`config.mk`:
```
export PLATFORM = asap7
export DESIGN_NAME = mem_bank_sched
export DESIGN_NICKNAME = d
export VERILOG_FILES = /design/src/rtl/mem_bank_sched_pkg.sv /design/src/rtl/mem_bank_sched_rr_select.sv /design/src/rtl/mem_bank_sched.sv
export SDC_FILE = /design/constraint.sdc
export NUM_CORES = 1
export LEC_CHECK = 0
export CELL_PAD_IN_SITES_DETAIL_PLACEMENT = 1
export CELL_PAD_IN_SITES_GLOBAL_PLACEMENT = 1
export CORE_MARGIN = 1
export CORE_UTILIZATION = 53
export CORNER = TC
export DETAILED_ROUTE_END_ITERATION = 6
export DONT_BUFFER_PORTS = 1
export GPL_TIMING_DRIVEN = 1
export PLACE_DENSITY = 0.94
export SKIP_CTS_REPAIR_TIMING = 1
export SYNTH_ARGS = -nofsm -noshare
export SYNTH_HDL_FRONTEND = slang
export SYNTH_SLANG_ARGS = --single-unit
export TNS_END_PERCENT = 10
```
`constraint.sdc`:
```
# times in ps, capacitances in fF
create_clock -name clk -period 580 [get_ports clk]
set_input_delay 116 -clock clk [delete_from_list [all_inputs] [get_ports clk]]
set_output_delay 116 -clock clk [all_outputs]
set_load 2 [all_outputs]
```
`src/rtl/mem_bank_sched_pkg.sv`:
```
// Shared encodings for the memory-bank playback scheduler: FSM states and
// the mem_bank mode constants.
package mem_bank_sched_pkg;

    localparam int STATE_W = 3;

    typedef logic [STATE_W-1:0] state_t;

    localparam logic [STATE_W-1:0] ST_RECORD    = 3'd0;
    localparam logic [STATE_W-1:0] ST_IDLE      = 3'd1;
    localparam logic [STATE_W-1:0] ST_PLAY_WAIT = 3'd2;
    localparam logic [STATE_W-1:0] ST_PLAY      = 3'd3;
    localparam logic [STATE_W-1:0] ST_DONE      = 3'd4;

    localparam logic MODE_RECORD   = 1'b0;
    localparam logic MODE_PLAYBACK = 1'b1;

endpackage

```
`src/rtl/mem_bank_sched_rr_select.sv`:
```
// Combinational round-robin picker: the first requester strictly after the
// one-hot last_grant position wins, wrapping from NUM_CHAN-1 back to 0.
module rr_select #(
    parameter int NUM_CHAN = 4
) (
    input  logic [NUM_CHAN-1:0] req,
    input  logic [NUM_CHAN-1:0] last_grant,
    output logic [NUM_CHAN-1:0] winner
);

    logic found;

    always_comb begin
        winner = '0;
        found  = 1'b0;
        for (int s = 0; s < NUM_CHAN; s++) begin
            if (last_grant[s]) begin
                for (int k = 1; k <= NUM_CHAN; k++) begin
                    if (!found && req[(s + k) % NUM_CHAN]) begin
                        winner[(s + k) % NUM_CHAN] = 1'b1;
                        found                      = 1'b1;
                    end
                end
            end
        end
    end

endmodule

```
`src/rtl/mem_bank_sched.sv`:
```
// Arbitrates playback passes of a shared memory bank among NUM_CHAN
// requesters and interleaves record fills requested via refresh_req.
module mem_bank_sched
    import mem_bank_sched_pkg::*;
#(
    parameter int NUM_CHAN = 4,
    parameter int TIMEOUT  = 1023
) (
    input  logic                clk,
    input  logic                reset_n,
    input  logic [NUM_CHAN-1:0] req,
    input  logic                refresh_req,
    input  logic                bank_ready,
    input  logic                bank_frame_start,
    input  logic                bank_frame_end,
    output logic                mem_mode,
    output logic [NUM_CHAN-1:0] grant,
    output logic [NUM_CHAN-1:0] pass_done,
    output logic                timeout_err,
    output logic                busy,
    output logic [STATE_W-1:0]  dbg_state
);

    localparam int CW = $clog2(TIMEOUT + 1);
    localparam logic [CW-1:0] TMO = CW'(TIMEOUT);
    // Pointing at the top channel makes the first search start at channel 0.
    localparam logic [NUM_CHAN-1:0] LAST_RST = {1'b1, {(NUM_CHAN-1){1'b0}}};

    state_t              state_q, state_d;
    logic [NUM_CHAN-1:0] grant_q, grant_d;
    logic [NUM_CHAN-1:0] last_q, last_d;
    logic [CW-1:0]       cnt_q, cnt_d;
    logic                pend_q, pend_d;
    logic                mem_mode_q, mem_mode_d;
    logic [NUM_CHAN-1:0] pass_done_q, pass_done_d;
    logic                timeout_err_q, timeout_err_d;
    logic                busy_q, busy_d;
    logic [NUM_CHAN-1:0] rr_win;
    logic                refresh_pend;

    rr_select #(
        .NUM_CHAN(NUM_CHAN)
    ) u_rr_select (
        .req        (req),
        .last_grant (last_q),
        .winner     (rr_win)
    );

    always_comb begin
        state_d       = state_q;
        grant_d       = grant_q;
        last_d        = last_q;
        cnt_d         = cnt_q;
        pass_done_d   = '0;
        timeout_err_d = 1'b0;
        refresh_pend  = pend_q | refresh_req;

        case (state_q)
            ST_RECORD: begin
                if (bank_ready) state_d = ST_IDLE;
            end
            ST_IDLE: begin
                if (refresh_pend || !bank_ready) begin
                    state_d = ST_RECORD;
                end else if (|req) begin
                    state_d = ST_PLAY_WAIT;
                    grant_d = rr_win;
                    last_d  = rr_win;
                    cnt_d   = '0;
                end
            end
            ST_PLAY_WAIT: begin
                // A frame that starts and ends in one cycle still counts as a full pass.
                if (bank_frame_start && bank_frame_end) begin
                    state_d     = ST_DONE;
                    pass_done_d = grant_q;
                    grant_d     = '0;
                end else if (bank_frame_start) begin
                    state_d = ST_PLAY;
                end else if (cnt_q == TMO) begin
                    state_d       = ST_DONE;
                    timeout_err_d = 1'b1;
                    grant_d       = '0;
                end else begin
                    cnt_d = cnt_q + 1'b1;
                end
            end
            ST_PLAY: begin
                if (bank_frame_end) begin
                    state_d     = ST_DONE;
                    pass_done_d = grant_q;
                    grant_d     = '0;
                end
            end
            ST_DONE: begin
                state_d = refresh_pend ? ST_RECORD : ST_IDLE;
            end
            default: begin
                state_d = ST_RECORD;
                grant_d = '0;
            end
        endcase

        pend_d     = refresh_pend && !((state_d == ST_RECORD) && (state_q != ST_RECORD));
        mem_mode_d = (state_d == ST_RECORD) ? MODE_RECORD : MODE_PLAYBACK;
        busy_d     = (state_d != ST_IDLE);
    end

    always_ff @(posedge clk or negedge reset_n) begin
        if (!reset_n) begin
            state_q       <= ST_RECORD;
            grant_q       <= '0;
            last_q        <= LAST_RST;
            cnt_q         <= '0;
            pend_q        <= 1'b0;
            mem_mode_q    <= MODE_RECORD;
            pass_done_q   <= '0;
            timeout_err_q <= 1'b0;
            busy_q        <= 1'b1;
        end else begin
            state_q       <= state_d;
            grant_q       <= grant_d;
            last_q        <= last_d;
            cnt_q         <= cnt_d;
            pend_q        <= pend_d;
            mem_mode_q    <= mem_mode_d;
            pass_done_q   <= pass_done_d;
            timeout_err_q <= timeout_err_d;
            busy_q        <= busy_d;
        end
    end

    assign mem_mode    = mem_mode_q;
    assign grant       = grant_q;
    assign pass_done   = pass_done_q;
    assign timeout_err = timeout_err_q;
    assign busy        = busy_q;
    assign dbg_state   = state_q;

endmodule

```
==> run_results.csv, run 1 <==
group,metric,value,unit
drt,viasPerCell,6.48,
die,rows,23,
critical_path,cp.required,613,ps
synth,synth_comb_area_leader,"simple AND/OR/NAND/NOR gates",
global_routing,grt_pass1_vias,1411,
critical_path,cp_data_arrival_time,340,ps
die,die_w,8.39,um
die,die-area,70.4,um^2
power_and_ir_drop,pwr-share-seq,45.3,%
critical_path,startpoint,"dbg_state[0]$_DFF_PN0_",
cells_and_area,nNetsFinal,190,
critical_path,r2r_slack,273,ps
placed_design,port_buffers,0,
power_and_ir_drop,p_switching,0.0000826,W
synth,synth_compound_area_share,12.9,%
clock_network,cts.sinks,29,
timing,tightest_slew,83.4,ps
synth,synth_cells,149,
placed_design,dpl.hpwl,333,um
critical_path,crit_fanout,7,
drt,routedLengthm2,132,um
timing,rsz0062_at_grt,"false",
cells_and_area,drive_gt1_share,18.8,%
critical_path,r2r-end,"cnt_q[7]$_DFFE_PN0P_",
min_path,hold_path_class,"input pin to async pin",
global_routing,grt_max_degree,30,
synth,synth_top_area_share,50.7,%
timing,setup_viol,0,
synth,ys_ff_latch,29,
synth,yosysTopAreaCell,"DFFASRHQNx1",
critical_path,crit_end,"cnt_q[7]$_DFFE_PN0P_",
clock_network,h-tree-depth,2,
drt,drt-initial-drc-count,41,
timing,skew,4.34,ps
critical_path,path_cells,"INVx4 -> OR4x2 -> OR5x1 -> XOR2x2 -> AND2x2",
global_routing,grt_pass1_wl,694,um
timing,min_period,307,ps
synth,synthAdderAreaFrac,0,%
drt,avgRoutedWirePerCell,1.85,um
synth,yosysWarnings,1,
global_routing,grt_util_all_layers,8.08,%
drt,vias,1472,
clock_network,clk_latency,49,ps
critical_path,crit_type,"flop to flop",
die,coreArea,39.2,um^2
drt,wirelength,421,um
clock_network,clockBufferDepth,2,
timing,timing.setup.tns,0,ps
drt,drtAntennaViolNets,0,
critical_path,crit_path_max_incr_delay,86,ps
clock_network,cts_tree,"built",
power_and_ir_drop,power.density,8960,nW/um^2
drt,drt-pass1-iter-count,3,
timing,relSlewSlack,73.9,%
die,initial_core_util,55.2,%
critical_path,r2r_start,"dbg_state[0]$_DFF_PN0_",
critical_path,reg2regPathDepth,5,
placed_design,place_congestion,0.526,
synth,ys_types,27,
clock_network,root_buffer,"BUFx2",
power_and_ir_drop,internal_power,0.000140,W
drt,wl_m4,46,um
global_routing,grt-ovfl-total,0,
synth,synth_seq_area_share,50.7,%
power_and_ir_drop,sw_frac_of_total,37.1,%
critical_path,worstSetupStartpointType,"flop",
timing,maxSlewViolCount,0,
placed_design,dp_slack,259,ps
die,ios,24,
power_and_ir_drop,p_leak,14.9,nW
synth,synthSimpleGateAreaFrac,27.1,%
timing,hold_viol_final,0,
critical_path,cp_slowest_cell,"DFFASRHQNx1",
die,die_h,8.39,um
timing,setup_ws,273,ps
timing,period_share,53.0,%
synth,synthXorXnorAreaFrac,2.22,%
drt,drc_errors,0,
power_and_ir_drop,power_frac_clock,21.0,%
flow_run,drv_cap,0,
clock_network,cts_buffers,5,
synth,synth_area,21.7,um^2
cells_and_area,area_growth,14.7,%
status,status,"complete, no violations",
drt,route.m3.wl,225,um
clock_network,clkSlewWorstSetupHoldPaths,28,ps
critical_path,cp-end-kind,"flop",
timing,max_freq,3.26,GHz
drt,top_layer,"M5",
cells_and_area,antenna_cells,0,
synth,synth_area_per_cell,0.145,um^2
power_and_ir_drop,ir_drop,2830,uV
synth,synth.area.top_cells,"DFFASRHQNx1 (51%), OAI21x1 (5.4%), NAND2x1 (5.2%), AND3x1 (4.8%), INVx1 (4.8%)",
power_and_ir_drop,pwr-share-comb,33.7,%
synth_stat cells:
library cell	instances
BUFx2	4
DFFASRHQNx1	29
OAI22x1	2
AND3x2	1
INVx1	24
AND4x2	1
OR4x1	7
OAI21x1	10
INVx4	1
OR5x1	4
INVx2	1
AND2x2	6
XOR2x2	3
OR2x2	1
NAND2x1	13
OA21x2	4
AOI21x1	2
NOR2x1	3
AND4x1	2
AND3x1	12
OR3x1	7
OR4x2	4
AO21x1	1
TIEHIx1	1
AOI22x1	1
OA211x2	4
AND5x1	1
per-stage QoR:
stage | instance area [um^2] | hold slack, ps | utilization [%] | cells | power [W]
global placement | 23.9 | 56.3 | 61.0 | 219 | 0.000173
floorplan | 22.9 | 54.9 | - | 177 | 0.000168
detailed placement | 23.9 | 57.2 | 61.0 | 219 | 0.000177
finish | 24.9 | 32.9 | 63.4 | 227 | 0.000223
global route | 24.9 | 29.5 | 63.4 | 227 | 0.000230
CTS | 24.9 | 32.4 | 63.4 | 227 | 0.000223
cell type report:
type | instances | area (um^2)
Clock buffer | 8 | 0.919
Fill cell | 297 | 14.4
Inverter | 26 | 1.20
Multi-Input combinational cell | 89 | 9.14
Sequential cell | 29 | 11.0
Tap cell | 46 | 1.34
Tie cell | 29 | 1.27
worst max-delay path: cells and delay by family, from the launching register on:
kind | cells | cell delay [ps]
buf+inv | 1 | 17
simple gates | 3 | 145
flops | 1 | 86
xor+xnor | 1 | 41
placed cells by master (no fill, tap or decap):
master,instances
NAND2x1,13
AOI22x1,1
BUFx2,5
INVx2,1
AND4x1,2
INVx4,1
OR4x2,4
INVx1,24
AND3x2,1
XOR2x2,3
OR4x1,7
AND3x1,12
OR3x1,7
OR5x1,4
TIEHIx1,29
OR2x2,1
OA211x2,4
OAI22x1,2
AND2x2,6
OAI21x1,10
AND5x1,1
BUFx8,2
OA21x2,4
AND4x2,1
DFFASRHQNx1,29
NOR2x1,3
AO21x1,1
AOI21x1,2
BUFx10,1
worst min path at each step:
stage	cells past startpoint	end	slack [ps]
final	0	last_q[3]$_DFFE_PN1P_	33
after global routing	0	last_q[3]$_DFFE_PN1P_	30
after CTS	0	last_q[3]$_DFFE_PN1P_	32
after detailed placement	1	grant[3]$_DFFE_PN0P_	57
after global placement	1	last_q[3]$_DFFE_PN1P_	56
after floorplan	1	last_q[3]$_DFFE_PN1P_	55
routing by layer:
layer | global-route usage, % | up-vias
M7 | 0 | -
M6 | 0 | 0
M5 | 2.90 | 0
M4 | 3.18 | 19
M3 | 17.2 | 107
M2 | 16.3 | 804
M1 | - | 542
cell families (layout without fill, tap and decap cells):
logic type / count (synthesis) / in the layout
buf+inv: 30 / 34
simple gates: 62 / 62
xor+xnor: 3 / 3
compound gates: 24 / 24
flops: 29 / 29
other cells: 1 / 29
power groups by stage:
stage	logic (W)	registers, W	clock network (W)
floorplan	0.0000715	0.0000966	0
global placement	0.0000724	0.000101	0
detailed placement	0.0000745	0.000102	0
CTS	0.0000749	0.000101	0.0000474
global route	0.0000783	0.000102	0.0000490
finish	0.0000751	0.000101	0.0000468
sequential cells by signal (all words and copies together), names as in the netlist:
name,flops
mem_mode,1
last_q,4
pend_q,1
grant,4
busy,1
timeout_err,1
dbg_state,3
pass_done,4
cnt_q,10
No activity file was read; power rests on OpenSTA's default activity.
==> inputs of run 2 (changes only) <==
--- a/config.mk
+++ b/config.mk
@@ -8,12 +8,12 @@
 export CELL_PAD_IN_SITES_DETAIL_PLACEMENT = 1
 export CELL_PAD_IN_SITES_GLOBAL_PLACEMENT = 1
 export CORE_MARGIN = 1
-export CORE_UTILIZATION = 53
+export CORE_UTILIZATION = 50
 export CORNER = TC
 export DETAILED_ROUTE_END_ITERATION = 6
 export DONT_BUFFER_PORTS = 1
 export GPL_TIMING_DRIVEN = 1
-export PLACE_DENSITY = 0.94
+export PLACE_DENSITY = 0.9
 export SKIP_CTS_REPAIR_TIMING = 1
 export SYNTH_ARGS = -nofsm -noshare
 export SYNTH_HDL_FRONTEND = slang
==> constraint.sdc (replaced) <==
# times in ps, capacitances in fF
create_clock -name clk -period 320 [get_ports clk]
set_input_delay 64 -clock clk [delete_from_list [all_inputs] [get_ports clk]]
set_output_delay 64 -clock clk [all_outputs]
set_load 2 [all_outputs]
==> run 2 against run 1 <==
Effect of this change: combinational power is 96% higher; hold slack got worse by 27 ps; global-route usage is 0.76 points lower; register-to-register slack worse by 250 ps; die area grew 4.6%; sequential share of layout area shrank 0.56 points; power up 83%; sequential power is 77% higher; critical endpoint unchanged.
==> run_results.csv, run 2 (synthesis gave the netlist of run 1 again) <==
group,metric,value,unit
critical_path,r2r_slack,20,ps
power_and_ir_drop,internal_power,0.000254,W
clock_network,clk_latency,51,ps
critical_path,cp.required,356,ps
timing,skew,4.62,ps
die,die-area,73.7,um^2
drt,drt-pass1-iter-count,2,
power_and_ir_drop,total_power,0.000408,W
timing,timing.setup.tns,0,ps
global_routing,grt_util_all_layers,7.32,%
timing,setup_ws,20.4,ps
power_and_ir_drop,pwr-share-seq,44.0,%
power_and_ir_drop,pwr-share-comb,35.9,%
critical_path,r2r_start,"dbg_state[2]$_DFF_PN0_",
clock_network,cts_buffers,5,
cells_and_area,largest_reg_flops,10,
clock_network,clockBufferDepth,2,
drt,drc_errors,0,
critical_path,r2r-end,"cnt_q[7]$_DFFE_PN0P_",
cells_and_area,final_area,25.2,um^2
clock_network,root_buffer,"BUFx2",
timing,period_share,93.6,%
placed_design,place_congestion,0.527,
drt,avgRoutedWirePerCell,1.79,um
clock_network,cts_tree,"built",
critical_path,crit_type,"flop to flop",
clock_network,h-tree-depth,2,
power_and_ir_drop,sw_frac_of_total,37.8,%
placed_design,dpl.hpwl,323,um
timing,max_freq,3.34,GHz
die,die_h,8.58,um
global_routing,grt_pass1_wl,687,um
die,initial_core_util,51.2,%
timing,hold_viol_final,0,
placed_design,dp_slack,26.2,ps
critical_path,cp_data_arrival_time,335,ps
min_path,hold_path_class,"input pin to flop",
clock_network,cts.sinks,29,
power_and_ir_drop,p_switching,0.000154,W
die,rows,24,
timing,relSlewSlack,59.7,%
cells_and_area,fillers,303,
drt,vias,1484,
drt,drtAntennaViolNets,0,
critical_path,crit_end,"cnt_q[7]$_DFFE_PN0P_",
power_and_ir_drop,p_leak,15.3,nW
global_routing,gr-usage-m2,14.6,%
timing,min_period,300,ps
cells_and_area,layout_common_cells,"DFFASRHQNx1 (29), TIEHIx1 (29), INVx1 (24), NAND2x1 (13), AND3x1 (12)",
die,die_w,8.58,um
cells_and_area,drive_gt1_share,20.5,%
global_routing,grt-ovfl-total,0,
drt,wirelength,417,um
flow_run,drv_cap,0,
timing,tightest_slew,129,ps
drt,drt-initial-drc-count,29,
placed_design,place_area,24.3,um^2
critical_path,crit_fanout,7,
global_routing,grt_max_degree,30,
global_routing,use_m4,3.84,%
critical_path,cp-end-kind,"flop",
die,ios,24,
cells_and_area,nNetsFinal,194,
power_and_ir_drop,power.density,16200,nW/um^2
critical_path,startpoint,"dbg_state[2]$_DFF_PN0_",
global_routing,grt_pass1_vias,1452,
power_and_ir_drop,power_frac_clock,20.1,%
timing,maxSlewViolCount,0,
critical_path,worstSetupStartpointType,"flop",
drt,viasPerCell,6.37,
critical_path,reg2regPathDepth,5,
cells_and_area,regMostFlops,"cnt_q",
placed_design,port_buffers,0,
cells_and_area,antenna_cells,0,
global_routing,grt.m3_usage,14.6,%
power_and_ir_drop,ir_drop,2300,uV
timing,rsz0062_at_grt,"false",
cells_and_area,area_growth,16.2,%
clock_network,clkSlewWorstSetupHoldPaths,29,ps
global_routing,top_usage_layer,"M2",
die,coreArea,42.3,um^2
timing,setup_viol,0,
status,status,"complete, no violations",
==> run 2: changes by cell type in the layout (fill, tap and decap cells not counted), sizes merged <==
cell,change
BUF,+4
==> run 2: final cells by class <==
type                    count  area [um^2]  share of cell area, %
clock buffers               8        0.846                   3.36
inverters                  26         1.20                   4.75
multi-input cells          89         9.14                   36.3
flip-flops and latches     29         11.0                   43.7
well taps                  48         1.40                   5.56
tie cells                  29         1.27                   5.04
repair buffers              4        0.335                   1.33
==> run 2: metal layers <==
metal  routed length (um)  part of all wire, %
M7                      0                    0
M6                      0                    0
M5                     14                  3.4
M4                     42                   10
M3                    211                   51
M2                    148                   35
==> run 2: power groups by stage <==
stage	Sequential (W)	Clock [W]	Combinational, W
floorplan	0.000175	0	0.000130
global placement	0.000179	0	0.000140
detailed placement	0.000181	0	0.000144
CTS	0.000178	0.0000822	0.000145
global route	0.000181	0.0000849	0.000154
finish	0.000179	0.0000819	0.000147
==> run 2: worst max-delay path: stages (launching register included) <==
cell	delay [ps]
DFFASRHQNx1	84
INVx2	21
OR4x2	55
OR5x1	64
XOR2x2	40
AND2x2	19
==> run 2: worst min path at each step <==
| stage | start | to | cells after the start |
|---|---|---|---|
| 6_report | bank_frame_end | pass_done[3]$_DFF_PN0_ | 1 |
| 5_1_grt | bank_frame_end | pass_done[0]$_DFF_PN0_ | 1 |
| 4_1_cts | reset_n | last_q[3]$_DFFE_PN1P_ | 0 |
| 3_5_place_dp | reset_n | last_q[3]$_DFFE_PN1P_ | 0 |
| 3_3_place_gp | reset_n | last_q[3]$_DFFE_PN1P_ | 0 |
| 2_1_floorplan | reset_n | busy$_DFF_PN1_ | 0 |
==> run 2: through the flow <==
| stage | utilization [%] | std cells | hold slack [ps] |
|---|---|---|---|
| 2_1_floorplan | - | 177 | 37.3 |
| 3_3_place_gp | 57.3 | 224 | 41.7 |
| 3_5_place_dp | 57.3 | 224 | 40.9 |
| 4_1_cts | 59.3 | 232 | -19.5 |
| 5_1_grt | 59.5 | 233 | 2.98 |
| 6_report | 59.5 | 233 | 5.84 |
==> inputs of run 3 (changes only) <==
--- a/config.mk
+++ b/config.mk
@@ -17,5 +17,7 @@
 export SKIP_CTS_REPAIR_TIMING = 1
 export SYNTH_ARGS = -nofsm -noshare
 export SYNTH_HDL_FRONTEND = slang
+export SYNTH_HIERARCHICAL = 1
+export SYNTH_MINIMUM_KEEP_SIZE = 0
 export SYNTH_SLANG_ARGS = --single-unit
 export TNS_END_PERCENT = 10
==> run 3 against run 2 <==
Effect of this change: utilization rose by 1.0 points; critical path depth did not move; synthesized cell count rose by 8.1%; area after synthesis rose by 5.5%; register-to-register slack barely moved; global-route usage rose by 0.43 points; via count rose by 7.7%; combinational power fell by 28%; power fell by 17%; sequential power fell by 19%; hold slack improved by 3.4 ps; sequential share of layout area fell by 1.8 points; critical path type unchanged; critical endpoint is now cnt_q[4]$_DFFE_PN0P_; largest cell class unchanged.
==> run_results.csv, run 3 <==
group,metric,value,unit
drt,drtAntennaViolNets,0,
critical_path,cp-end-kind,"flop",
synth,synthArstFlopShare,100,%
critical_path,path_cells,"INVx4 -> OR4x1 -> OR5x1 -> OAI21x1 -> AND3x2",
critical_path,cp_slowest_cell,"DFFASRHQNx1",
critical_path,cp.required,352,ps
power_and_ir_drop,total_power,0.000338,W
timing,hold_slack,9.25,ps
timing,maxSlewViolCount,0,
synth,yosysTopAreaCell,"DFFASRHQNx1",
timing,timing.setup.tns,0,ps
placed_design,dpl.hpwl,372,um
timing,period_share,93.9,%
synth,synth.most_common_cell,"DFFASRHQNx1",
timing,skew,5.26,ps
global_routing,grt_util_all_layers,7.75,%
cells_and_area,regMostFlops,"cnt_q",
status,status,"complete, no violations",
cells_and_area,area_growth,14.9,%
synth,ys_ff_latch,29,
drt,wl_m4,40,um
clock_network,clk_latency,51,ps
critical_path,cp.depth,5,
drt,vias,1599,
drt,avgRoutedWirePerCell,1.91,um
cells_and_area,layout_common_cells,"DFFASRHQNx1 (29), TIEHIx1 (29), INVx1 (26), AND3x1 (15), AO21x1 (11)",
clock_network,cts.sinks,29,
power_and_ir_drop,power.density,12900,nW/um^2
synth,ys_top_cells_by_count,"DFFASRHQNx1 (29), INVx1 (26), AND3x1 (15), AO21x1 (11), OR4x1 (9)",
die,ios,24,
cells_and_area,utilization,60.5,%
placed_design,place_congestion,0.486,
global_routing,grt_pass1_wl,744,um
critical_path,crit_buf_inv,1,
power_and_ir_drop,ir_drop,2090,uV
timing,min_period,300,ps
global_routing,grt_max_degree,30,
synth,ys_types,35,
cells_and_area,drive_gt1_share,21.9,%
placed_design,dp_slack,27.4,ps
clock_network,clkSlewWorstSetupHoldPaths,30,ps
min_path,hold_path_class,"input pin to flop",
placed_design,port_buffers,0,
critical_path,worstSetupStartpointType,"flop",
drt,route.m3.wl,249,um
timing,setup_ws,19.5,ps
critical_path,crit_path_max_incr_delay,84,ps
timing,max_freq,3.33,GHz
synth,yosysWarnings,33,
power_and_ir_drop,p_leak,17.4,nW
cells_and_area,antenna_cells,0,
global_routing,grt_pass1_vias,1589,
cells_and_area,nNetsFinal,205,
synth,synth.area.top_cells,"DFFASRHQNx1 (48%), AND3x1 (5.7%), INVx1 (5.0%), AO21x1 (4.2%), OR4x1 (4.0%)",
synth,synth_cells,161,
timing,hold_viol_final,0,
synth,synth_area,22.9,um^2
drt,drt-initial-drc-count,31,
synth,synth_top_area_share,48.1,%
timing,setup_viol,0,
critical_path,reg2regPathDepth,5,
critical_path,crit_fanout,9,
die,die_w,8.76,um
flow_run,drv_cap,0,
drt,wirelength,466,um
critical_path,crit_type,"flop to flop",
critical_path,crit_family,"simple AND/OR/NAND/NOR gates",
drt,drt-pass1-iter-count,2,
cells_and_area,largest_reg_flops,10,
die,coreArea,43.4,um^2
drt,drc_errors,0,
drt,viasPerCell,6.55,
global_routing,grt-ovfl-total,0,
die,initial_core_util,52.7,%
die,rows,24,
timing,tightest_slew,128,ps
clock_network,cts_buffers,5,
timing,relSlewSlack,60.1,%
clock_network,cts_tree,"built",
critical_path,cp_data_arrival_time,333,ps
drt,routedLengthm2,157,um
clock_network,h-tree-depth,2,
min_path,min_path_cells,1,
synth,synth_area_per_cell,0.142,um^2
timing,rsz0062_at_grt,"false",
die,die_h,8.76,um
die,die-area,76.8,um^2
clock_network,clockBufferDepth,2,
synth,ys.flop_type,"DFFASRHQNx1",
synth,synth_seq_area_share,48.1,%
clock_network,root_buffer,"BUFx2",
-- run 3: changes by cell type after synthesis, sizes merged, moves of 2 or more --
cell | before | now
OAI21 | 10 | 5
OR2 | 1 | 3
AND3 | 13 | 17
NOR2 | 3 | 6
AO21 | 1 | 12
NAND2 | 13 | 8
OR5 | 4 | 1
OAI22 | 2 | 0
INV | 26 | 29
XOR2 | 3 | 0
-- run 3: cell families (layout without fill, tap and decap cells) --
kind of cell / after synthesis / after routing / synth area share [%]
buffers and inverters: 32 / 39 / 7.33
AND/OR/NAND/NOR: 65 / 65 / 27.4
AO/OA/AOI/OAI: 33 / 33 / 16.3
other: 1 / 29 / 0.191
flip-flops: 29 / 29 / 48.1
XOR/XNOR: 1 / 1 / 0.702
-- run 3: through the flow --
| stage | instances | cell area [um^2] |
|---|---|---|
| 3_3_place_gp | 235 | 25.3 |
| 4_1_cts | 243 | 26.2 |
| 3_5_place_dp | 235 | 25.3 |
| 6_report | 244 | 26.3 |
| 5_1_grt | 244 | 26.3 |
| 2_1_floorplan | 189 | 24.1 |
-- run 3: power by group --
| group | total [W] | internal [W] | switching, W | leakage, nW |
|---|---|---|---|---|
| sequential | 0.000145 | 0.000117 | 0.0000285 | 4.43 |
| combinational | 0.000106 | 0.0000518 | 0.0000545 | 11.9 |
| clock | 0.0000860 | 0.0000496 | 0.0000364 | 1.13 |
-- run 3: area by class of cell --
class | instances | area, um^2
tie cells | 29 | 1.27
flip-flops and latches | 29 | 11.0
repair buffers | 2 | 0.160
multi-input cells | 99 | 10.1
clock buffers | 8 | 0.919
inverters | 29 | 1.37
fillers | 333 | 17.1
well taps | 48 | 1.40
-- run 3: metal layers --
layer	share of wire, %	track usage, %	vias up
M2	34	15.0	900
M4	8.6	2.09	18
M3	53	16.9	88
M6	0	0	0
M1	-	-	593
M5	4.1	3.70	0
M7	0	0	-
-- run 3: worst paths after layout --
path,from,to,slack (ps)
hold reg to reg,cnt_q[9]$_DFFE_PN0P_,cnt_q[9]$_DFFE_PN0P_,59
max in group asynchronous,reset_n,last_q[3]$_DFFE_PN1P_,225
hold / removal,bank_frame_end,pass_done[0]$_DFF_PN0_,9
min in group asynchronous,reset_n,grant[1]$_DFFE_PN0P_,31
setup / recovery,dbg_state[0]$_DFF_PN0_,cnt_q[4]$_DFFE_PN0P_,20
setup reg to reg,dbg_state[0]$_DFF_PN0_,cnt_q[4]$_DFFE_PN0P_,20
-- run 3: worst reg2reg max path, stage delays in order, from the launching register on --
cell         delay [ps]
DFFASRHQNx1          84
INVx4                19
OR4x1                67
OR5x1                67
OAI21x1              16
AND3x2               29
